## config.mk

```make
export PLATFORM = asap7
export DESIGN_NAME = disp_scan
export DESIGN_NICKNAME = d
export VERILOG_FILES = /design/src/rtl/disp_scan_pkg.sv /design/src/rtl/disp_scan_bcd_to_seg.sv /design/src/rtl/disp_scan.sv
export SDC_FILE = /design/constraint.sdc
export NUM_CORES = 1
export LEC_CHECK = 0
export BUFFER_PORTS_ARGS = -buffer_cell BUFx2_ASAP7_75t_R
export CORE_UTILIZATION = 45
export CORNER = TC
export DETAILED_ROUTE_END_ITERATION = 7
export GPL_TIMING_DRIVEN = 0
export SKIP_CTS_REPAIR_TIMING = 1
export SLEW_MARGIN = 25
export SYNTH_ARGS = -nofsm -noshare
export SYNTH_HDL_FRONTEND = slang
export SYNTH_SLANG_ARGS = --single-unit
```

## constraint.sdc

```tcl
# times in ps, capacitances in fF
create_clock -name Clock_5K -period 860 [get_ports Clock_5K]
set_input_delay 129 -clock Clock_5K [delete_from_list [all_inputs] [get_ports Clock_5K]]
set_output_delay 129 -clock Clock_5K [all_outputs]
set_load 2 [all_outputs]
```

## src/rtl/disp_scan_pkg.sv

```systemverilog
// disp_scan_pkg: shared constants and types for the 8-digit display scanner.
//   - active-low 7-segment glyphs in {g,f,e,d,c,b,a} bit order
//   - scanner FSM state encoding
//   - field range limits used to decide when a field renders as dashes
//   - snapshot record of the time bus, captured once per frame
//   - helper that builds the active-low one-hot digit enable
package disp_scan_pkg;

    localparam logic [6:0] SEG_0     = 7'h40;
    localparam logic [6:0] SEG_1     = 7'h79;
    localparam logic [6:0] SEG_2     = 7'h24;
    localparam logic [6:0] SEG_3     = 7'h30;
    localparam logic [6:0] SEG_4     = 7'h19;
    localparam logic [6:0] SEG_5     = 7'h12;
    localparam logic [6:0] SEG_6     = 7'h02;
    localparam logic [6:0] SEG_7     = 7'h78;
    localparam logic [6:0] SEG_8     = 7'h00;
    localparam logic [6:0] SEG_9     = 7'h10;
    localparam logic [6:0] SEG_A     = 7'h08;
    localparam logic [6:0] SEG_P     = 7'h0C;
    localparam logic [6:0] SEG_DASH  = 7'h3F;
    localparam logic [6:0] SEG_BLANK = 7'h7F;

    // Glyph codes beyond the decimal digits, understood by bcd_to_seg.
    localparam logic [3:0] CODE_A = 4'd10;
    localparam logic [3:0] CODE_P = 4'd11;

    // Largest value each field may hold before it is shown as dashes.
    localparam int CLK_HOURS_MAX = 12;
    localparam int SW_HOURS_MAX  = 9;
    localparam int MINSEC_MAX    = 59;
    localparam int MSEC_MAX      = 999;

    typedef enum logic {
        ST_SCAN  = 1'b0,
        ST_BLANK = 1'b1
    } state_t;

    typedef struct packed {
        logic       control;
        logic       am_pm;
        logic [3:0] hours;
        logic [5:0] mins;
        logic [5:0] secs;
        logic [9:0] msecs;
    } snap_t;

    // Active-low one-hot digit enable; bit 0 is the rightmost digit.
    function automatic logic [7:0] an_onehot(input logic [2:0] idx);
        an_onehot = ~(8'h01 << idx);
    endfunction

endpackage

```

## src/rtl/disp_scan_bcd_to_seg.sv

```systemverilog
// bcd_to_seg: combinational glyph decoder for one display digit.
// Ports:
//   code  in  4  0..9 decimal digit, CODE_A / CODE_P for the AM/PM letter
//   blank in  1  show nothing (all segments off)
//   dash  in  1  show '-' (field out of range); wins over blank and code
//   seg   out 7  active-low segments {g,f,e,d,c,b,a}
module bcd_to_seg
    import disp_scan_pkg::*;
(
    input  logic [3:0] code,
    input  logic       blank,
    input  logic       dash,
    output logic [6:0] seg
);

    always_comb begin
        seg = SEG_BLANK;
        if (dash) begin
            seg = SEG_DASH;
        end else if (!blank) begin
            case (code)
                4'd0:    seg = SEG_0;
                4'd1:    seg = SEG_1;
                4'd2:    seg = SEG_2;
                4'd3:    seg = SEG_3;
                4'd4:    seg = SEG_4;
                4'd5:    seg = SEG_5;
                4'd6:    seg = SEG_6;
                4'd7:    seg = SEG_7;
                4'd8:    seg = SEG_8;
                4'd9:    seg = SEG_9;
                CODE_A:  seg = SEG_A;
                CODE_P:  seg = SEG_P;
                default: seg = SEG_BLANK;
            endcase
        end
    end

endmodule

```

## src/rtl/disp_scan.sv

```systemverilog
// disp_scan: scans an 8-digit common-anode 7-segment display from the
// multiplexed time bus. The bus is snapshotted once per frame so a frame
// never mixes two bus values; mode switches blank the display for a few
// frames, and an active alarm in clock mode flashes the whole display.
// Ports:
//   Clock_5K in  1   sole clock, rising edge
//   Reset    in  1   synchronous active-high reset
//   Control  in  1   1 = clock mode, 0 = stopwatch mode
//   SW_State in  1   one-cycle mode-change pulse, starts blanking
//   Alarm    in  1   alarm level, flashes display in clock mode
//   AM_PM    in  1   1 = PM
//   Hours    in  4, Mins/Secs in 6, MSecs in 10   time fields
//   Seg      out 7   active-low segments {g..a}, registered
//   DP       out 1   active-low decimal point, registered
//   An       out 8   active-low one-hot digit enable, registered
module disp_scan
    import disp_scan_pkg::*;
#(
    parameter int SCAN_DIV     = 5,
    parameter int BLANK_FRAMES = 4,
    parameter int BLINK_FRAMES = 64
) (
    input  logic       Clock_5K,
    input  logic       Reset,
    input  logic       Control,
    input  logic       SW_State,
    input  logic       Alarm,
    input  logic       AM_PM,
    input  logic [3:0] Hours,
    input  logic [5:0] Mins,
    input  logic [5:0] Secs,
    input  logic [9:0] MSecs,
    output logic [6:0] Seg,
    output logic       DP,
    output logic [7:0] An
);

    localparam int DIV_W = (SCAN_DIV > 1) ? $clog2(SCAN_DIV) : 1;
    localparam int BLK_W = (BLINK_FRAMES > 1) ? $clog2(BLINK_FRAMES) : 1;

    logic [DIV_W-1:0] div_cnt_reg;
    logic [2:0]       idx_reg;
    logic [2:0]       idx_next;
    logic             tick;
    logic             wrap;

    snap_t            snap_reg;
    snap_t            snap_next;

    state_t           state_reg;
    logic [3:0]       blank_cnt_reg;
    logic             scan_next;

    logic [BLK_W-1:0] blink_cnt_reg;
    logic [BLK_W-1:0] blink_cnt_next;
    logic             phase_reg;
    logic             phase_next;

    logic [6:0]       seg_reg;
    logic             dp_reg;
    logic [7:0]       an_reg;

    // ---------------------------------------------------------------
    // Digit-slot timing
    // ---------------------------------------------------------------
    assign tick     = (div_cnt_reg == DIV_W'(SCAN_DIV - 1));
    assign wrap     = tick && (idx_reg == 3'd7);
    assign idx_next = tick ? 3'(idx_reg + 3'd1) : idx_reg;

    always_ff @(posedge Clock_5K) begin
        if (Reset) begin
            div_cnt_reg <= '0;
            idx_reg     <= 3'd0;
        end else begin
            div_cnt_reg <= tick ? '0 : DIV_W'(div_cnt_reg + 1'b1);
            idx_reg     <= idx_next;
        end
    end

    // ---------------------------------------------------------------
    // Frame snapshot. The output register is loaded from snap_next so the
    // first digit of a frame already shows the freshly captured bus.
    // ---------------------------------------------------------------
    assign snap_next = wrap ? {Control, AM_PM, Hours, Mins, Secs, MSecs} : snap_reg;

    always_ff @(posedge Clock_5K) begin
        if (Reset) begin
            snap_reg <= '0;
        end else begin
            snap_reg <= snap_next;
        end
    end

    // ---------------------------------------------------------------
    // Binary to decimal digits and range checks
    // ---------------------------------------------------------------
    logic       hr_ge10;
    logic [3:0] hr_tens, hr_ones;
    logic [3:0] mn_tens, mn_ones, sc_tens, sc_ones;
    logic [3:0] ms_hund, ms_tens, ms_ones;
    logic       hr_bad, mn_bad, sc_bad, ms_bad;

    assign hr_ge10 = (snap_next.hours >= 4'd10);
    assign hr_tens = hr_ge10 ? 4'd1 : 4'd0;
    assign hr_ones = hr_ge10 ? 4'(snap_next.hours - 4'd10) : snap_next.hours;

    assign mn_tens = 4'(snap_next.mins / 6'd10);
    assign mn_ones = 4'(snap_next.mins % 6'd10);
    assign sc_tens = 4'(snap_next.secs / 6'd10);
    assign sc_ones = 4'(snap_next.secs % 6'd10);
    assign ms_hund = 4'(snap_next.msecs / 10'd100);
    assign ms_tens = 4'((snap_next.msecs / 10'd10) % 10'd10);
    assign ms_ones = 4'(snap_next.msecs % 10'd10);

    assign hr_bad = snap_next.control ? (snap_next.hours > 4'(CLK_HOURS_MAX))
                                      : (snap_next.hours > 4'(SW_HOURS_MAX));
    assign mn_bad = (snap_next.mins  > 6'(MINSEC_MAX));
    assign sc_bad = (snap_next.secs  > 6'(MINSEC_MAX));
    assign ms_bad = (snap_next.msecs > 10'(MSEC_MAX));

    // ---------------------------------------------------------------
    // Digit multiplexer for the slot about to be shown
    // ---------------------------------------------------------------
    logic [3:0] dig_code;
    logic       dig_blank;
    logic       dig_dash;
    logic       dig_dp;
    logic [6:0] dig_seg;

    always_comb begin
        dig_code  = 4'd0;
        dig_blank = 1'b0;
        dig_dash  = 1'b0;
        dig_dp    = 1'b0;
        if (snap_next.control) begin
            case (idx_next)
                3'd7: dig_blank = 1'b1;
                3'd6: begin dig_code = hr_tens; dig_blank = !hr_ge10; dig_dash = hr_bad; end
                3'd5: begin dig_code = hr_ones; dig_dash = hr_bad; dig_dp = 1'b1; end
                3'd4: begin dig_code = mn_tens; dig_dash = mn_bad; end
                3'd3: begin dig_code = mn_ones; dig_dash = mn_bad; dig_dp = 1'b1; end
                3'd2: begin dig_code = sc_tens; dig_dash = sc_bad; end
                3'd1: begin dig_code = sc_ones; dig_dash = sc_bad; dig_dp = 1'b1; end
                default: dig_code = snap_next.am_pm ? CODE_P : CODE_A;
            endcase
        end else begin
            case (idx_next)
                3'd7: begin dig_code = snap_next.hours; dig_dash = hr_bad; dig_dp = 1'b1; end
                3'd6: begin dig_code = mn_tens; dig_dash = mn_bad; end
                3'd5: begin dig_code = mn_ones; dig_dash = mn_bad; dig_dp = 1'b1; end
                3'd4: begin dig_code = sc_tens; dig_dash = sc_bad; end
                3'd3: begin dig_code = sc_ones; dig_dash = sc_bad; dig_dp = 1'b1; end
                3'd2: begin dig_code = ms_hund; dig_dash = ms_bad; end
                3'd1: begin dig_code = ms_tens; dig_dash = ms_bad; end
                default: begin dig_code = ms_ones; dig_dash = ms_bad; end
            endcase
        end
    end

    bcd_to_seg u_bcd_to_seg (
        .code  (dig_code),
        .blank (dig_blank),
        .dash  (dig_dash),
        .seg   (dig_seg)
    );

    // ---------------------------------------------------------------
    // Alarm blink: counts frames while flashing is allowed, otherwise
    // parks with the display visible.
    // ---------------------------------------------------------------
    always_comb begin
        blink_cnt_next = blink_cnt_reg;
        phase_next     = phase_reg;
        if (wrap) begin
            if (state_reg == ST_SCAN && snap_next.control && Alarm) begin
                if (blink_cnt_reg == BLK_W'(BLINK_FRAMES - 1)) begin
                    blink_cnt_next = '0;
                    phase_next     = !phase_reg;
                end else begin
                    blink_cnt_next = BLK_W'(blink_cnt_reg + 1'b1);
                end
            end else begin
                blink_cnt_next = '0;
                phase_next     = 1'b0;
            end
        end
    end

    always_ff @(posedge Clock_5K) begin
        if (Reset) begin
            blink_cnt_reg <= '0;
            phase_reg     <= 1'b0;
        end else begin
            blink_cnt_reg <= blink_cnt_next;
            phase_reg     <= phase_next;
        end
    end

    // ---------------------------------------------------------------
    // Scan/blank FSM with registered outputs.
    // scan_next: the FSM will be in SCAN after this edge.
    // ---------------------------------------------------------------
    assign scan_next = !SW_State &&
                       ((state_reg == ST_SCAN) ||
                        (wrap && blank_cnt_reg == 4'd1));

    always_ff @(posedge Clock_5K) begin
        if (Reset) begin
            state_reg     <= ST_SCAN;
            blank_cnt_reg <= 4'd0;
            seg_reg       <= SEG_BLANK;
            dp_reg        <= 1'b1;
            an_reg        <= 8'hFF;
        end else begin
            case (state_reg)
                ST_SCAN: begin
                    if (SW_State) begin
                        state_reg     <= ST_BLANK;
                        blank_cnt_reg <= 4'(BLANK_FRAMES);
                    end
                end
                default: begin
                    if (SW_State) begin
                        blank_cnt_reg <= 4'(BLANK_FRAMES);
                    end else if (wrap) begin
                        if (blank_cnt_reg == 4'd1) begin
                            state_reg     <= ST_SCAN;
                            blank_cnt_reg <= 4'd0;
                        end else begin
                            blank_cnt_reg <= 4'(blank_cnt_reg - 4'd1);
                        end
                    end
                end
            endcase

            // Segments only move on slot boundaries; the enables are also
            // dropped immediately when a mode switch arrives mid-slot.
            if (tick) begin
                seg_reg <= dig_seg;
                dp_reg  <= !dig_dp;
                an_reg  <= (scan_next && !phase_next) ? an_onehot(idx_next) : 8'hFF;
            end else if (SW_State) begin
                an_reg  <= 8'hFF;
            end
        end
    end

    assign Seg = seg_reg;
    assign DP  = dp_reg;
    assign An  = an_reg;

endmodule

```

## asap7_excerpts/config.mk

```make
# From asap7/config.mk (excerpt)
# The design's config.mk overrides what is set with ?=.
export DONT_USE_CELLS          = *x1p*_ASAP7* *xp*_ASAP7*
export DONT_USE_CELLS          += SDF* ICG*
export PLACE_DENSITY ?= 0.60
export MIN_ROUTING_LAYER       ?= M2
export MIN_CLK_ROUTING_LAYER   ?= M4
export MAX_ROUTING_LAYER       ?= M7
```

## asap7_excerpts/tech.lef

```lef
# From asap7/lef/asap7_tech_1x_201209.lef (excerpt)
LAYER M2
  TYPE ROUTING ;
  DIRECTION HORIZONTAL ;
  WIDTH 0.018 ;
  PITCH 0.045 0.036 ;
END M2
LAYER M3
  TYPE ROUTING ;
  DIRECTION VERTICAL ;
  PITCH 0.036 ;
  WIDTH 0.018 ;
END M3
LAYER M4
  TYPE ROUTING ;
  DIRECTION HORIZONTAL ;
  PITCH 0.048 ;
  WIDTH 0.024 ;
END M4
LAYER M5
  TYPE ROUTING ;
  DIRECTION VERTICAL ;
  PITCH 0.048 ;
  WIDTH 0.024 ;
END M5
LAYER M6
  TYPE ROUTING ;
  DIRECTION HORIZONTAL ;
  PITCH 0.064 ;
  WIDTH 0.032 ;
END M6
LAYER M7
  TYPE ROUTING ;
  DIRECTION VERTICAL ;
  PITCH 0.064 ;
  WIDTH 0.032 ;
  TYPE ROUTING ;
  DIRECTION VERTICAL ;
END M7
# From asap7/lef/asap7sc7p5t_28_R_1x_220121a.lef (excerpt)
SITE asap7sc7p5t
  CLASS CORE ;
  SIZE 0.054 BY 0.270 ;
END asap7sc7p5t
```

## asap7_excerpts/setRC.tcl

```tcl
# From asap7/setRC.tcl (excerpt)
# Resistance in kohm and capacitance in fF, per um of wire. Final timing uses extracted values instead.
set_layer_rc -layer M2 -resistance 4.62311E-02 -capacitance 1.84542E-01
set_layer_rc -layer M3 -resistance 3.63251E-02 -capacitance 1.53955E-01
set_layer_rc -layer M4 -resistance 2.03083E-02 -capacitance 1.89434E-01
set_layer_rc -layer M5 -resistance 1.93005E-02 -capacitance 1.71593E-01
set_layer_rc -layer M6 -resistance 1.18619E-02 -capacitance 1.76146E-01
set_layer_rc -layer M7 -resistance 1.25311E-02 -capacitance 1.47030E-01
set_wire_rc -signal -resistance 3.23151E-02 -capacitance 1.73323E-01
set_wire_rc -clock -resistance 5.13971E-02 -capacitance 1.44549E-01
```

## asap7_excerpts/cells.lib

```liberty
/* Parts of the Liberty data used for synthesis and timing (excerpt, values as in the source). It
   holds, for a selection of cell families, the type with the most instances after synthesis (run
   1). Some cells of the worst setup path after layout (run 1) are included. Delay tables are given
   for some arcs of that path. Further tables are examples, with their first few index points only.
   Units and nominal conditions, the same in each file, are given once. Other cells, attributes and
   tables are omitted. */
/* asap7/lib/NLDM/asap7sc7p5t_AO_RVT_TT_nldm_211120.lib.gz */
library (asap7sc7p5t_AO_RVT_TT_nldm_211120) {
  delay_model : table_lookup;
  capacitive_load_unit (1,ff);
  leakage_power_unit : "1pW";
  time_unit : "1ps";
  voltage_unit : "1V";
  input_threshold_pct_fall : 50;
  input_threshold_pct_rise : 50;
  nom_temperature : 25;
  nom_voltage : 0.7;
  output_threshold_pct_fall : 50;
  output_threshold_pct_rise : 50;
  slew_lower_threshold_pct_fall : 10;
  slew_lower_threshold_pct_rise : 10;
  slew_upper_threshold_pct_fall : 90;
  slew_upper_threshold_pct_rise : 90;
  operating_conditions (PVT_0P7V_25C) {
    process : 1;
    temperature : 25;
    voltage : 0.7;
  }
  cell (AO21x1_ASAP7_75t_R) {
    area : 0.08748;
    leakage_power () {
      value : 121.333;
    }
    pin (Y) {
      direction : output;
      function : "(A1 * A2) + (B)";
    }
    pin (A1) {
      direction : input;
      capacitance : 0.556025;
      rise_capacitance : 0.556025;
      fall_capacitance : 0.547479;
    }
    pin (A2) {
      direction : input;
      capacitance : 0.57002;
      rise_capacitance : 0.57002;
      fall_capacitance : 0.56961;
    }
    pin (B) {
      direction : input;
      capacitance : 0.570737;
      rise_capacitance : 0.56451;
      fall_capacitance : 0.570737;
    }
  }
}
/* asap7/lib/NLDM/asap7sc7p5t_OA_RVT_TT_nldm_211120.lib.gz */
library (asap7sc7p5t_OA_RVT_TT_nldm_211120) {
  cell (OA21x2_ASAP7_75t_R) {
    area : 0.10206;
    leakage_power () {
      value : 177.822;
    }
    pin (Y) {
      direction : output;
      function : "(A1 * B) + (A2 * B)";
    }
    pin (A1) {
      direction : input;
      capacitance : 0.554684;
      rise_capacitance : 0.547145;
      fall_capacitance : 0.554684;
    }
    pin (A2) {
      direction : input;
      capacitance : 0.584891;
      rise_capacitance : 0.583924;
      fall_capacitance : 0.584891;
    }
    pin (B) {
      direction : input;
      capacitance : 0.572654;
      rise_capacitance : 0.572654;
      fall_capacitance : 0.565111;
    }
  }
}
/* asap7/lib/NLDM/asap7sc7p5t_SEQ_RVT_TT_nldm_220123.lib */
library (asap7sc7p5t_SEQ_RVT_TT_nldm_220123) {
  power_lut_template (passive_power_template_7x1) {
    variable_1 : input_transition_time;
  }
  cell (DFFHQNx1_ASAP7_75t_R) {
    area : 0.2916;
    leakage_power () {
      value : 229.737;
    }
    pin (QN) {
      direction : output;
      function : "IQN";
    }
    pin (CLK) {
      direction : input;
      capacitance : 0.474736;
      rise_capacitance : 0.474467;
      fall_capacitance : 0.474736;
      internal_power () {
        when : "(!D * !QN)";
        fall_power (passive_power_template_7x1) {
          index_1 ("5, 10");
          values ( \
            "0.573837, 0.570405" \
          );
        }
      }
    }
    pin (D) {
      direction : input;
      capacitance : 0.558822;
      rise_capacitance : 0.558822;
      fall_capacitance : 0.555706;
    }
    ff (IQN,IQNN) {
      clocked_on : "CLK";
      next_state : "!D";
    }
  }
}
/* asap7/lib/NLDM/asap7sc7p5t_SIMPLE_RVT_TT_nldm_211120.lib.gz */
library (asap7sc7p5t_SIMPLE_RVT_TT_nldm_211120) {
  lu_table_template (delay_template_7x7_x1) {
    variable_1 : input_net_transition;
    variable_2 : total_output_net_capacitance;
  }
  cell (AND2x2_ASAP7_75t_R) {
    area : 0.08748;
    leakage_power () {
      value : 149.786;
    }
    pin (Y) {
      direction : output;
      function : "(A * B)";
    }
    pin (A) {
      direction : input;
      capacitance : 0.483326;
      rise_capacitance : 0.483326;
      fall_capacitance : 0.470103;
    }
    pin (B) {
      direction : input;
      capacitance : 0.526322;
      rise_capacitance : 0.526025;
      fall_capacitance : 0.526322;
    }
  }
  cell (AND3x1_ASAP7_75t_R) {
    area : 0.08748;
    pin (Y) {
      direction : output;
      function : "(A * B * C)";
      timing () {
        related_pin : "C";
        timing_sense : positive_unate;
        timing_type : combinational;
        cell_rise (delay_template_7x7_x1) {
          index_1 ("5, 10, 20, 40, 80, 160, 320");
          index_2 ("0.72, 1.44, 2.88, 5.76, 11.52, 23.04, 46.08");
          values ( \
            "23.3016, 27.0503, 33.5195, 45.324, 68.1895, 113.614, 204.341", \
            "24.2844, 28.0267, 34.4878, 46.3021, 69.1707, 114.61, 205.326", \
            "26.0358, 29.7683, 36.2138, 48.0218, 70.8849, 116.319, 207.043", \
            "28.9377, 32.7618, 39.3041, 51.1692, 74.0579, 119.489, 210.214", \
            "33.3822, 37.2865, 43.9505, 56.0574, 79.0223, 124.483, 215.224", \
            "39.6781, 43.7865, 50.6245, 62.7533, 85.8418, 131.498, 222.377", \
            "48.1156, 52.6303, 59.9047, 72.4038, 95.6326, 141.312, 232.267" \
          );
        }
      }
    }
    pin (A) {
      direction : input;
      capacitance : 0.589755;
      rise_capacitance : 0.589102;
      fall_capacitance : 0.589755;
    }
    pin (B) {
      direction : input;
      capacitance : 0.553015;
      rise_capacitance : 0.553015;
      fall_capacitance : 0.541101;
    }
    pin (C) {
      direction : input;
      capacitance : 0.55229;
      rise_capacitance : 0.55229;
      fall_capacitance : 0.539277;
    }
  }
  cell (NAND2x1_ASAP7_75t_R) {
    area : 0.08748;
    leakage_power () {
      value : 91.2355;
    }
    pin (Y) {
      direction : output;
      function : "(!A) + (!B)";
    }
    pin (A) {
      direction : input;
      capacitance : 0.990183;
      rise_capacitance : 0.990183;
      fall_capacitance : 0.953971;
    }
    pin (B) {
      direction : input;
      capacitance : 0.990331;
      rise_capacitance : 0.988843;
      fall_capacitance : 0.990331;
    }
  }
  cell (NOR3x2_ASAP7_75t_R) {
    area : 0.2916;
    pin (Y) {
      direction : output;
      function : "(!A * !B * !C)";
      timing () {
        related_pin : "A";
        timing_sense : negative_unate;
        timing_type : combinational;
        cell_rise (delay_template_7x7_x1) {
          index_1 ("5, 10, 20, 40, 80, 160, 320");
          index_2 ("1.44, 2.88, 5.76, 11.52, 23.04, 46.08, 92.16");
          values ( \
            "9.39377, 12.4112, 18.2357, 29.7047, 52.5019, 98.0184, 188.975", \
            "10.735, 13.7365, 19.7072, 31.107, 53.8959, 99.4047, 190.357", \
            "13.273, 16.7221, 22.5964, 34.2082, 56.9931, 102.504, 193.557", \
            "16.3687, 20.843, 28.2476, 40.1291, 63.0134, 108.242, 199.234", \
            "20.2574, 26.3064, 35.9364, 51.3083, 75.4647, 120.87, 211.633", \
            "24.9381, 32.7144, 45.5261, 65.892, 97.5331, 146.521, 236.61", \
            "29.8462, 40.1287, 56.8195, 84.0302, 125.856, 189.299, 288.251" \
          );
        }
      }
    }
    pin (A) {
      direction : input;
      capacitance : 2.66285;
      rise_capacitance : 2.66285;
      fall_capacitance : 2.65501;
    }
    pin (B) {
      direction : input;
      capacitance : 2.60414;
      rise_capacitance : 2.50222;
      fall_capacitance : 2.60414;
    }
    pin (C) {
      direction : input;
      capacitance : 2.40228;
      rise_capacitance : 2.28919;
      fall_capacitance : 2.40228;
    }
  }
}
```

### After elaboration in Yosys (flattened, before gate mapping)

Memories as Yosys holds them, arrays and structs flattened.
Cells that the tools add are included.

* register bits after elaboration: 62
* bits in read-only memories: 112
* input bits: 32
* output and inout port bits: 16
* word-level logic and storage cells: 108
* memories kept: 1

* add/subtract/negate cells: 5
* div/mod/pow operators: 8
* $lt $le $gt $ge: 6
* eq/ne operators: 11
* shift-type cells: 1
* mux-type cells: 37
* bitwise operators: 2
* reduce and logical (&&, ||, !) cells: 22

Memory list
* (name not given): depth 16, bits a word 7, read ports 1, clocked after memory_dff 0, write ports 0, line disp_scan_bcd_to_seg.sv:21 `case (code)`

Operator list (count)
* $pmux W4 S7: 2
* $mux W28: 1
* $mux W4: 7
* $mux W8: 3
* $mod A10 B4 Y10 const B: 2
* $eq A3 B3 Y1 const B: 6
* $mux W1: 16
* $mux W7: 2
* $div A6 B4 Y6 const B: 2
* $gt A6 B6 Y1 const B: 2
* $mod A6 B4 Y6 const B: 2
* $mux W6: 2
* $div A10 B4 Y10 const B: 1
* $div A10 B7 Y10 const B: 1
* $gt A10 B10 Y1 const B: 1
* $gt A4 B4 Y1 const B: 2
* $not A8 Y8: 1
* $reduce_or A2 Y1: 4
* $shl A1 B3 Y8 const A: 1
* $add A3 B1 Y3 const B: 2
* $add A6 B1 Y6 const B: 1
* $eq A3 B2 Y1 const B: 2
* $eq A6 B6 Y1 const B: 1
* $logic_and A1 B1 Y1: 6
* other kinds (14): 22

### Longest topological paths before layout

Gate-level depths: netlist (run 1).

* word-level depth: 11
* mapped depth: 22
* depth with buffers taken out: 16

### By module

A second synthesis (run 1) with hierarchy kept.

* cells, all modules: 778
* area, all modules: 90.440 um^2

Modules (own cells, without submodules)
* disp_scan: times used 1, cells each 746, area each 87.393 um^2, seq. area each 18.079 um^2
* bcd_to_seg: times used 1, cells each 32, area each 3.047 um^2, seq. area each 0.000 um^2

### Least setup slack after synthesis (run 1)

No wires, ideal clock.

* path type: input to register
* from: in MSecs[7]
* to: reg seg_reg[3] (netlist: Seg[3])
* setup time: 5.8 ps
* arrival: 679.4 ps
* required time: 854.2 ps
* path slack: 174.8 ps
* stages on the path: 18
* path buffers: 2
* cells stage by stage: BUFx2 > INVx1 > OR4x1 > AO22x2 > OA211x2 > OR3x1 > AO22x2 > OA31x2 > AO21x2 > OR3x1 > OR3x1 > OA211x2 > AO32x1 > OA211x2 > BUFx6f > OA21x2 > OR4x1 > AO22x2

* longest elaborated chain between the ends: 8
* elaborated cells on any way between the ends: 13
* classes of those cells: div: 4; order compare: 1; mux: 7; memory: 1

RTL lines
* start: declaration: line disp_scan.sv:32 `input logic [9:0] MSecs,`
* $mux W28 (*): line disp_scan.sv:84 `assign snap_next = wrap ? {Control, AM_PM, Hours, Mins, Secs, MSecs} : snap_reg;`
* $div A10 B4 Y10: line disp_scan.sv:112 `assign ms_tens = 4'((snap_next.msecs / 10'd10) % 10'd10);`
* $mod A10 B4 Y10: line disp_scan.sv:112
* $pmux W4 S7: line disp_scan.sv:147 `case (idx_next)`
* $mux W4: line disp_scan.sv:135 `if (snap_next.control) begin`
* $mem_v2 Z16 W7
* $mux W7: line disp_scan_bcd_to_seg.sv:20 `end else if (!blank) begin`
* $mux W7 (*): line disp_scan_bcd_to_seg.sv:18 `if (dash) begin`
* end signal: assignment: line disp_scan.sv:239 `seg_reg <= dig_seg;`
* end: declaration: line disp_scan.sv:59 `logic [6:0] seg_reg;`

Mark *: on every way between the ends. The rest lies on a longest branch, timed or not.
A chain may end at the register's enable or synchronous reset.

### Worst setup path after layout (run 1)

* from: reg idx_reg[0]
* to: reg seg_reg[3] (netlist: Seg[3])

* longest elaborated chain between the ends: 10
* elaborated cells on any way between the ends: 46
* classes of those cells: add/sub: 2; div: 8; order compare: 6; eq/ne: 8; mux: 16; reduce/logical: 5; memory: 1

RTL lines
* start: declaration: line disp_scan.sv:42 `logic [2:0] idx_reg;`
* start signal: assignment: line disp_scan.sv:76 `idx_reg <= idx_next;`
* $eq A3 B3 Y1: line disp_scan.sv:67 `assign wrap = tick && (idx_reg == 3'd7);`
* $logic_and A1 B1 Y1: line disp_scan.sv:67
* $mux W28: line disp_scan.sv:84
* $div A10 B4 Y10 (tied with other cells): line disp_scan.sv:112
* $mod A10 B4 Y10 (tied with other cells): line disp_scan.sv:112
* $pmux W4 S7 (on tied branches): line disp_scan.sv:147, disp_scan.sv:136
* $mux W4: line disp_scan.sv:135
* $mem_v2 Z16 W7
* $mux W7: line disp_scan_bcd_to_seg.sv:20
* $mux W7 (*): line disp_scan_bcd_to_seg.sv:18

Marks and branches as above.

### Use of the excerpt's cells after synthesis (run 1)

Cells by type
* AND2x2: count 78, total area 6.823 um^2
* AO21x1: count 66, total area 5.774 um^2
* DFFHQNx1: count 62, total area 18.079 um^2
* NAND2x1: count 62, total area 5.424 um^2
* OA21x2: count 57, total area 5.817 um^2
* AND3x1: count 53, total area 4.636 um^2
* NOR3x2: count 1, total area 0.292 um^2
* other types (37): count 442, total area 47.968 um^2
* total: count 821, total area 94.814 um^2

### Slew, load and delay along the final worst setup path (run 1)

Extracted parasitics: loads include the wires, and delays are computed at the effective capacitance, not at the whole load.

* path type: register to register
* clock arrival at the launching flip-flop: 64.1 ps

Arcs
* DFFHQNx1: arc CLK to QN, transitions rise to fall, input wire delay 0.0 ps, input transition 22.5 ps, output load 7.08 fF, cell delay 81.4 ps, arrival at the output 145.5 ps
* NOR3x2: arc A to Y, transitions fall to rise, input wire delay 1.0 ps, input transition 64.1 ps, output load 10.47 fF, cell delay 43.5 ps, arrival at the output 189.9 ps
* AND3x1: arc C to Y, transitions rise to rise, input wire delay 0.6 ps, input transition 66.3 ps, output load 0.88 fF, cell delay 32.7 ps, arrival at the output 223.3 ps
* BUFx2: arc A to Y, transitions rise to rise, input wire delay 0.1 ps, input transition 15.2 ps, output load 6.71 fF, cell delay 31.3 ps, arrival at the output 254.6 ps
* BUFx2: arc A to Y, transitions rise to rise, input wire delay 1.5 ps, input transition 35.1 ps, output load 9.70 fF, cell delay 42.9 ps, arrival at the output 299.0 ps
* BUFx2: arc A to Y, transitions rise to rise, input wire delay 1.7 ps, input transition 49.0 ps, output load 11.09 fF, cell delay 48.9 ps, arrival at the output 349.7 ps
* BUFx2: arc A to Y, transitions rise to rise, input wire delay 1.2 ps, input transition 54.9 ps, output load 10.11 fF, cell delay 48.1 ps, arrival at the output 398.9 ps
* OA21x2: arc A2 to Y, transitions rise to rise, input wire delay 0.6 ps, input transition 50.9 ps, output load 6.45 fF, cell delay 43.3 ps, arrival at the output 442.8 ps
* AND3x1: arc A to Y, transitions rise to rise, input wire delay 1.5 ps, input transition 35.7 ps, output load 3.73 fF, cell delay 43.5 ps, arrival at the output 487.8 ps
* OAI21x1: arc A2 to Y, transitions rise to fall, input wire delay 0.4 ps, input transition 39.6 ps, output load 6.00 fF, cell delay 31.2 ps, arrival at the output 519.4 ps
* AO21x1: arc A1 to Y, transitions fall to fall, input wire delay 0.8 ps, input transition 45.6 ps, output load 1.93 fF, cell delay 35.9 ps, arrival at the output 556.1 ps
* OR3x1: arc C to Y, transitions fall to fall, input wire delay 0.2 ps, input transition 19.3 ps, output load 0.45 fF, cell delay 29.6 ps, arrival at the output 585.9 ps
* OA211x2: arc B to Y, transitions fall to fall, input wire delay 0.0 ps, input transition 10.8 ps, output load 0.56 fF, cell delay 34.6 ps, arrival at the output 620.6 ps
* AO32x1: arc B1 to Y, transitions fall to fall, input wire delay 0.0 ps, input transition 12.5 ps, output load 1.75 fF, cell delay 34.9 ps, arrival at the output 655.5 ps
* OA211x2: arc A2 to Y, transitions fall to fall, input wire delay 0.4 ps, input transition 19.1 ps, output load 1.80 fF, cell delay 36.4 ps, arrival at the output 692.3 ps
* BUFx6f: arc A to Y, transitions fall to fall, input wire delay 0.3 ps, input transition 16.9 ps, output load 5.29 fF, cell delay 21.5 ps, arrival at the output 714.1 ps
* OA21x2: arc A1 to Y, transitions fall to fall, input wire delay 0.8 ps, input transition 11.8 ps, output load 1.24 fF, cell delay 25.1 ps, arrival at the output 740.0 ps
* OR4x1: arc C to Y, transitions fall to fall, input wire delay 0.1 ps, input transition 10.5 ps, output load 0.82 fF, cell delay 37.6 ps, arrival at the output 777.7 ps
* AO22x2: arc B2 to Y, transitions fall to fall, input wire delay 0.1 ps, input transition 14.7 ps, output load 0.71 fF, cell delay 26.4 ps, arrival at the output 804.2 ps

* arrival: 804.2 ps
* required time: 922.1 ps
* path slack: 117.8 ps

==> results of run 1 <==
logic make-up after synthesis:
kind of cell | Yosys count | synth area share [%]
simple gates | 339 | 32.7
fa+ha+maj | 7 | 0.969
compound gates | 287 | 36.8
flops | 62 | 19.1
buf+inv | 104 | 6.80
xor+xnor | 22 | 3.72
area by class of cell:
type,instances,area (µm²)
Tap cell,106,3.09
Inverter,51,2.23
Buffer,53,4.21
Fill cell,1155,104
Sequential cell,62,18.1
Clock buffer,12,1.44
Timing Repair Buffer,45,3.28
Multi-Input combinational cell,655,70.3
Clock inverter,4,0.437
where the power goes:
group,switching (µW),total [µW],internal (µW)
combinational,18.5,33.1,14.4
clock,36.9,70.5,33.6
sequential,1.39,88.1,86.7
synth_stat cells (all sizes together):
cell	number
OA22	2
AND4	19
OA31	10
OAI22	1
AOI211	9
AO211	1
BUF	53
AND2	79
OR4	16
AOI22	10
INV	51
AO21	67
AND5	1
OR2	15
OR3	42
OA211	26
OR5	3
AO221	28
DFFHQN	62
OA21	57
NOR3	4
AO22	6
AOI21	11
AO31	8
OA221	1
XOR2	2
XNOR2	20
AO33	1
AND3	53
OA33	3
MAJ	7
NAND2	63
NOR2	42
NAND3	2
OAI21	27
AO32	19
final timing paths:
path | start | to | slack, ps | cells past startpoint
hold reg to reg | Seg[1]$_SDFFE_PP1P_ | Seg[1]$_SDFFE_PP1P_ | 53 | 1
hold / removal | Seg[1]$_SDFFE_PP1P_ | Seg[1]$_SDFFE_PP1P_ | 53 | 1
setup reg to reg | idx_reg[0]$_SDFF_PP0_ | Seg[3]$_SDFFE_PP1P_ | 118 | 18
setup / recovery | idx_reg[0]$_SDFF_PP0_ | Seg[3]$_SDFFE_PP1P_ | 118 | 18
stage by stage:
stage / area (µm²) / power, µW / hold slack (ps)
after global routing: 103 / 197 / 54.9
after global placement: 101 / 124 / 53.1
after detailed placement: 101 / 125 / 52.8
final: 103 / 192 / 52.8
after floorplan: 94.8 / 117 / 50.8
after CTS: 103 / 192 / 53.0
per-layer routing:
layer	wire, µm	vias up
M7	0	-
M6	0	0
M5	49	0
M4	215	53
M3	1200	486
M2	949	4511
M1	-	3131
==> impl_metrics.toml, run 1 <==
[grt]
track_usage_pct = 10.7
grt_use_m4_pct = 2.48
grt_pass1_wl_um = 3730
grt-busiest-layer = "M2"
m2_usage_pct = 25.6
m3_usage_pct = 21.8
grt-ovfl-total = 0
grt_pass1_vias = 7289
grt_max_degree = 13

[placed_design]
dpl.cell_count = 972
port_buffers = 45
place_hpwl_um = 1850
gp_congestion = 0.596
dp_slack_ps = 108

[worst_setup_path]
crit_top_cell = "BUFx2"
cp_num_buf_inv = 5
critPathLaunchType = "flop"
endpoint_kind = "flop"
critPathArrivalTime_ps = 804
cp_top_family = "compound AO/OA/AOI/OAI gates"
worstPathCellList = "NOR3x2 -> AND3x1 -> BUFx2 -> BUFx2 -> BUFx2 -> BUFx2 -> OA21x2 -> AND3x1 -> OAI21x1 -> AO21x1 -> OR3x1 -> OA211x2 -> AO32x1 -> OA211x2 -> BUFx6f -> OA21x2 -> OR4x1 -> AO22x2"
critPathSlowestCell = "DFFHQNx1"
cp.required_ps = 922
crit_fanout = 10
path_class = "reg2reg"
slowest_delay_ps = 81

[final_layout]
area_delta_synth_final_pct = 8.70
mostFrequentLayoutCells = "BUFx2 (90), AND2x2 (78), AO21x1 (66)"
drive_gt1_share_pct = 40.0
fin_util_pct = 49.8
antenna_cells = 0
largest_register_ffs = 28
layout_commonest_cell = "BUFx2"
final_nets = 909
fin_cells = 988

[power_and_ir_drop]
peakVddDrop_mv = 0.813
power_density_mw_per_mm2 = 1860
p_leak_uw = 0.115

[floorplan]
fp-row-count = 53
die_x_um = 16.5
die-area_um2 = 273
dieHeight_um = 16.5
pin_count = 48
coreArea_um2 = 207
start_util_pct = 45.8

[sta]
fmax_mhz = 1350
rsz0062_at_grt = "no"
period_minus_slack_ps = 742
worst_pin_slew_ps = 102
drv_slew = 0
fin_tns_setup_ps = 0
skew_ps = 4.90
finalSetupViolCount = 0
timing.final.ws_setup_ps = 118
period_share_pct = 86.3
hold_violations = 0
slew_headroom_pct = 68.1

[hold_path]
min_path_type = "reg2reg"

[detailed_routing]
vias = 8181
postRouteAntennaNets = 0
via_per_inst = 8.28
routed_wirelength_um = 2410
drcViolationCount = 0
avgRoutedWirePerCell_um = 2.44
drt-initial-drc-count = 187
firstDrtPassIters = 4

[synth]
yosys.area.top_type = "DFFHQNx1"
yosys_warnings = 1
synth-seq-cells = 62
syn-num-nets = 853
ys_types = 44
syn_area_per_cell_um2 = 0.115
syn_inst = 821
synthTopCellsByArea = "DFFHQNx1 (19%), AND2x2 (7.2%), OA21x2 (6.1%)"
yosysTopAreaCellShare_pct = 19.1
synth_seq_area_share_pct = 19.1
synth_area_um2 = 94.8

[clocking]
cts_root_buffer = "BUFx4"
ctsHtreeMaxLevel = 3
cts_tree = "built"
clock-sinks = 62
numCtsBuffers = 9
clk_latency_ps = 66
cts.reportedPaths.clkPinSlew_ps = 23
clockBufferDepth = 2

[status]
status = "finished clean"

[job]
max_cap_violations = 0
Note: power is estimated with default switching activity, not from simulation.
==> inputs of run 2 (changes only) <==
--- a/config.mk
+++ b/config.mk
@@ -6,10 +6,11 @@
 export NUM_CORES = 1
 export LEC_CHECK = 0
 export BUFFER_PORTS_ARGS = -buffer_cell BUFx2_ASAP7_75t_R
-export CORE_UTILIZATION = 45
+export CORE_UTILIZATION = 50
 export CORNER = TC
 export DETAILED_ROUTE_END_ITERATION = 7
 export GPL_TIMING_DRIVEN = 0
+export PLACE_DENSITY = 0.7
 export SKIP_CTS_REPAIR_TIMING = 1
 export SLEW_MARGIN = 25
 export SYNTH_ARGS = -nofsm -noshare
==> run 2 against run 1 <==
Worst hold slack got worse by 0.19 ps. Die area shrank 8.8%. Largest cell class unchanged. Design area about the same. Largest power group unchanged. Fmax is 0.64% higher. Critical path depth unchanged. Clock skew is 0.26 ps lower.
==> impl_metrics.toml, run 2 (synthesis gave the netlist of run 1 again) <==
[sta]
whs_ps = 52.6
worst_pin_slew_ps = 99.7
period_share_pct = 85.7
slew_headroom_pct = 68.8
timing.final.ws_setup_ps = 123
fin_tns_setup_ps = 0
rsz0062_at_grt = "no"
finalSetupViolCount = 0
period_minus_slack_ps = 737
hold_violations = 0
skew_ps = 4.64
drv_slew = 0
fmax_mhz = 1360

[detailed_routing]
routed_wirelength_um = 2290
firstDrtPassIters = 4
avgRoutedWirePerCell_um = 2.34
vias = 8292
postRouteAntennaNets = 0
via_per_inst = 8.46
drcViolationCount = 0
drt-initial-drc-count = 213

[clocking]
cts.reportedPaths.clkPinSlew_ps = 20
cts_tree = "built"
clk_latency_ps = 64
clock-sinks = 62
cts_root_buffer = "BUFx4"
clockBufferDepth = 2
numCtsBuffers = 9
ctsHtreeMaxLevel = 3

[hold_path]
holdPathStages = 1
min_path_type = "reg2reg"

[placed_design]
place_hpwl_um = 1790
dpl.cell_count = 966
gp_congestion = 0.602
dp_slack_ps = 111
port_buffers = 45

[floorplan]
fp-row-count = 50
start_util_pct = 51.2
die-area_um2 = 249
die_x_um = 15.8
dieHeight_um = 15.8
coreArea_um2 = 185
pin_count = 48

[final_layout]
antenna_cells = 0
mostFrequentLayoutCells = "BUFx2 (90), AND2x2 (78), AO21x1 (66)"
n_fill_cell = 980
largest_register_ffs = 28
drive_gt1_share_pct = 39.9
area_delta_synth_final_pct = 8.75
final_nets = 909
fin_cells = 980
layout_commonest_cell = "BUFx2"

[worst_setup_path]
critPathLaunchType = "flop"
cp.required_ps = 919
crit_fanout = 10
path_class = "reg2reg"
critPathArrivalTime_ps = 797
endpoint_kind = "flop"
reg2reg_depth = 18

[power_and_ir_drop]
peakVddDrop_mv = 1.10
p_seq_share_pct = 44.4
clkPwrFrac_pct = 39.0
internal_power_uw = 148
p_sw_uw = 51.0
p_leak_uw = 0.116
power_density_mw_per_mm2 = 1930
p_comb_share_pct = 16.6
swShare_pct = 25.6

[grt]
grt_max_degree = 11
grt-ovfl-total = 0
track_usage_pct = 11.1
grt_pass1_wl_um = 3590
grt_pass1_vias = 7351

[status]
status = "finished clean"

[job]
max_cap_violations = 0
[run 2: worst max-delay path, stage by stage, from the launching register on]
cell and delay (ps):
DFFHQNx1 80, NOR3x2 44, AND3x1 32, BUFx2 30, BUFx2 41, BUFx2 48
BUFx2 46, OA21x2 44, AND3x1 44, OAI21x1 31, AO21x1 36, OR3x1 30
OA211x2 35, AO32x1 35, OA211x2 37, BUFx6f 22, OA21x2 26, OR4x1 37
AO22x2 26
[run 2: path summary, 6_finish.rpt]
kind / start / end / slack, ps
setup / recovery: idx_reg[0]$_SDFF_PP0_ / Seg[3]$_SDFFE_PP1P_ / 123
hold / removal: Seg[1]$_SDFFE_PP1P_ / Seg[1]$_SDFFE_PP1P_ / 53
setup reg to reg: idx_reg[0]$_SDFF_PP0_ / Seg[3]$_SDFFE_PP1P_ / 123
hold reg to reg: Seg[1]$_SDFFE_PP1P_ / Seg[1]$_SDFFE_PP1P_ / 53
[run 2: power groups by stage]
stage,Clock [µW],Combinational [µW],Sequential (µW)
6_report,77.6,33.0,88.2
5_1_grt,81.4,34.3,88.2
4_1_cts,78.5,32.8,88.2
3_5_place_dp,0,32.7,91.7
3_3_place_gp,0,32.3,91.6
2_1_floorplan,0,25.8,91.5
[run 2: area by class of cell]
| type | count | area, µm² | area share, % |
|---|---|---|---|
| Clock buffer | 13 | 2.03 | 1.97 |
| Timing Repair Buffer | 45 | 3.28 | 3.18 |
| Multi-Input combinational cell | 655 | 70.3 | 68.2 |
| Tap cell | 100 | 2.92 | 2.83 |
| Sequential cell | 62 | 18.1 | 17.5 |
| Buffer | 53 | 4.21 | 4.09 |
| Clock inverter | 1 | 0.0729 | 0.0707 |
| Inverter | 51 | 2.23 | 2.16 |
[run 2: per-layer routing]
layer  up-vias  wire length [µm]  GRT usage (%)
M1        3129                 -              -
M2        4412               829           25.4
M3         665              1120           22.4
M4          84               251           2.67
M5           2                85           3.19
M6           0                 0              0
M7           -                 0              0
[run 2: stage by stage]
| step | instance area (µm²) | total power [µW] | util [%] |
|---|---|---|---|
| after floorplan | 94.8 | 117 | - |
| after global placement | 101 | 124 | 54.6 |
| after detailed placement | 101 | 124 | 54.6 |
| after CTS | 103 | 200 | 55.7 |
| after global routing | 103 | 204 | 55.7 |
| final | 103 | 199 | 55.7 |
==> inputs of run 3 (changes only) <==
--- a/config.mk
+++ b/config.mk
@@ -8,10 +8,12 @@
 export BUFFER_PORTS_ARGS = -buffer_cell BUFx2_ASAP7_75t_R
 export CORE_UTILIZATION = 50
 export CORNER = TC
+export CTS_BUF_LIST = BUFx8_ASAP7_75t_R BUFx16f_ASAP7_75t_R
 export DETAILED_ROUTE_END_ITERATION = 7
 export GPL_TIMING_DRIVEN = 0
 export PLACE_DENSITY = 0.7
 export SKIP_CTS_REPAIR_TIMING = 1
+export SKIP_LAST_GASP = 1
 export SLEW_MARGIN = 25
 export SYNTH_ARGS = -nofsm -noshare
 export SYNTH_HDL_FRONTEND = slang
==> run 3 against run 2 <==
Fmax up 0.33%. Final cell count unchanged. Clock skew down 1.5 ps. Sequential power up 0.9%. Routed wire length about the same. Via count down 0.60%. First-iteration DRC count up 28%. Sequential share of layout area down 0.091 points. Flip-flop and latch count unchanged. Global-route usage about the same. Combinational power about the same. Critical path type unchanged.
==> impl_metrics.toml, run 3 (synthesis gave the netlist of run 1 again) <==
[status]
status = "finished clean"

[grt]
grt_pass1_vias = 7334
grt_max_degree = 11
grt-ovfl-total = 0
grt_pass1_wl_um = 3600
track_usage_pct = 11.1

[clocking]
ctsHtreeMaxLevel = 3
clock-sinks = 62
clk_latency_ps = 54
clockBufferDepth = 2
cts_tree = "built"
cts_root_buffer = "BUFx8"
numCtsBuffers = 9
cts.reportedPaths.clkPinSlew_ps = 15

[worst_setup_path]
crit_fanout = 10
r2r_start = "idx_reg[0]$_SDFF_PP0_"
r2r_end = "Seg[3]$_SDFFE_PP1P_"
crit_top_cell = "BUFx2"
cp_num_buf_inv = 5
reg2reg_depth = 18
critPathSlowestCell = "DFFHQNx1"
cp_top_family = "compound AO/OA/AOI/OAI gates"
path_class = "reg2reg"
regToRegSetupSlack_ps = 125
worstPathCellList = "NOR3x2 -> AND3x1 -> BUFx2 -> BUFx2 -> BUFx2 -> BUFx2 -> OA21x2 -> AND3x1 -> OAI21x1 -> AO21x1 -> OR3x1 -> OA211x2 -> AO32x1 -> OA211x2 -> BUFx6f -> OA21x2 -> OR4x1 -> AO22x2"
cp.required_ps = 910
endpoint_kind = "flop"
critPathLaunchType = "flop"
slowest_delay_ps = 78
critPathArrivalTime_ps = 785

[power_and_ir_drop]
peakVddDrop_mv = 1.15
p_comb_share_pct = 15.4
swShare_pct = 24.6
clkPwrFrac_pct = 43.0
p_sw_uw = 52.6
p_seq_share_pct = 41.6
p_leak_uw = 0.117
power_density_mw_per_mm2 = 2070
internal_power_uw = 161

[placed_design]
port_buffers = 45
dp_slack_ps = 111
gp_congestion = 0.602
place_hpwl_um = 1790

[detailed_routing]
avgRoutedWirePerCell_um = 2.34
dr_wl_m4_um = 267
vias = 8242
via_per_inst = 8.41
drcViolationCount = 0
routed_wirelength_um = 2290
wl_m3_um = 1120
postRouteAntennaNets = 0
drt-initial-drc-count = 273
firstDrtPassIters = 4
wl_m2_um = 828

[floorplan]
dieHeight_um = 15.8
fp-row-count = 50
pin_count = 48
start_util_pct = 51.2
coreArea_um2 = 185
die_x_um = 15.8
die-area_um2 = 249

[sta]
finalSetupViolCount = 0
timing.final.ws_setup_ps = 125
hold_violations = 0
drv_slew = 0
worst_pin_slew_ps = 100
fmax_mhz = 1360
fin_tns_setup_ps = 0
rsz0062_at_grt = "no"
skew_ps = 3.19
period_share_pct = 85.5
period_minus_slack_ps = 735
slew_headroom_pct = 68.6

[final_layout]
drive_gt1_share_pct = 39.9
largest_register_ffs = 28
mostFrequentLayoutCells = "BUFx2 (90), AND2x2 (78), AO21x1 (66)"
layout_commonest_cell = "BUFx2"
area_delta_synth_final_pct = 9.32
final_nets = 909
antenna_cells = 0

[job]
max_cap_violations = 0

[hold_path]
hp-start = "Seg[1]$_SDFFE_PP1P_"
holdPathStages = 1
min_path_type = "reg2reg"
holdPathEnd = "Seg[1]$_SDFFE_PP1P_"
-- run 3: cell type report --
cell class,count,area (µm²)
Fill cell,983,81.5
Multi-Input combinational cell,655,70.3
Sequential cell,62,18.1
Buffer,53,4.21
Timing Repair Buffer,45,3.28
Tap cell,100,2.92
Clock buffer,13,2.57
Inverter,51,2.23
Clock inverter,1,0.0729
-- run 3: per-layer routing --
metal  global-route usage [%]  share of wire [%]  vias to the layer above
M1                          -                  -                     3129
M2                       25.5                 36                     4395
M3                       22.5                 49                      638
M4                       2.69                 12                       80
M5                       2.94                3.4                        0
M6                          0                  0                        0
M7                          0                  0                        -
-- run 3: power groups by stage --
stage / Sequential [µW] / Clock, µW / Combinational (µW)
global route: 89.0 / 95.9 / 34.3
finish: 89.0 / 92.1 / 33.0
floorplan: 91.5 / 0 / 25.8
global placement: 91.6 / 0 / 32.3
CTS: 89.1 / 92.9 / 32.8
detailed placement: 91.7 / 0 / 32.7
-- run 3: worst reg2reg max path, delay by kind of cell, from the launching register on --
family,cells,stage delay (ps)
AO/OA/AOI/OAI,8,271
buffers and inverters,5,192
AND/OR/NAND/NOR,5,191
flip-flops,1,78
-- run 3: worst max-delay path by stage --
stage                           from  slack, ps                   to  cells after the start
5_1_grt        idx_reg[0]$_SDFF_PP0_        105  Seg[3]$_SDFFE_PP1P_                     18
4_1_cts        idx_reg[0]$_SDFF_PP0_        127  Seg[3]$_SDFFE_PP1P_                     18
2_1_floorplan               MSecs[7]        175  Seg[3]$_SDFFE_PP1P_                     18
3_3_place_gp                MSecs[5]        116  Seg[3]$_SDFFE_PP1P_                     18
3_5_place_dp                MSecs[5]        111  Seg[3]$_SDFFE_PP1P_                     18
6_report       idx_reg[0]$_SDFF_PP0_        125  Seg[3]$_SDFFE_PP1P_                     18
-- run 3: per-stage QoR --
step / total power (µW) / cells / hold WS, ps / area [µm²] / utilization, %
2_1_floorplan: 117 / 821 / 50.8 / 94.8 / -
3_3_place_gp: 124 / 966 / 53.1 / 101 / 54.6
5_1_grt: 219 / 980 / 55.0 / 104 / 56.0
3_5_place_dp: 124 / 966 / 52.7 / 101 / 54.6
4_1_cts: 215 / 980 / 52.9 / 104 / 56.0
6_report: 214 / 980 / 52.6 / 104 / 56.0
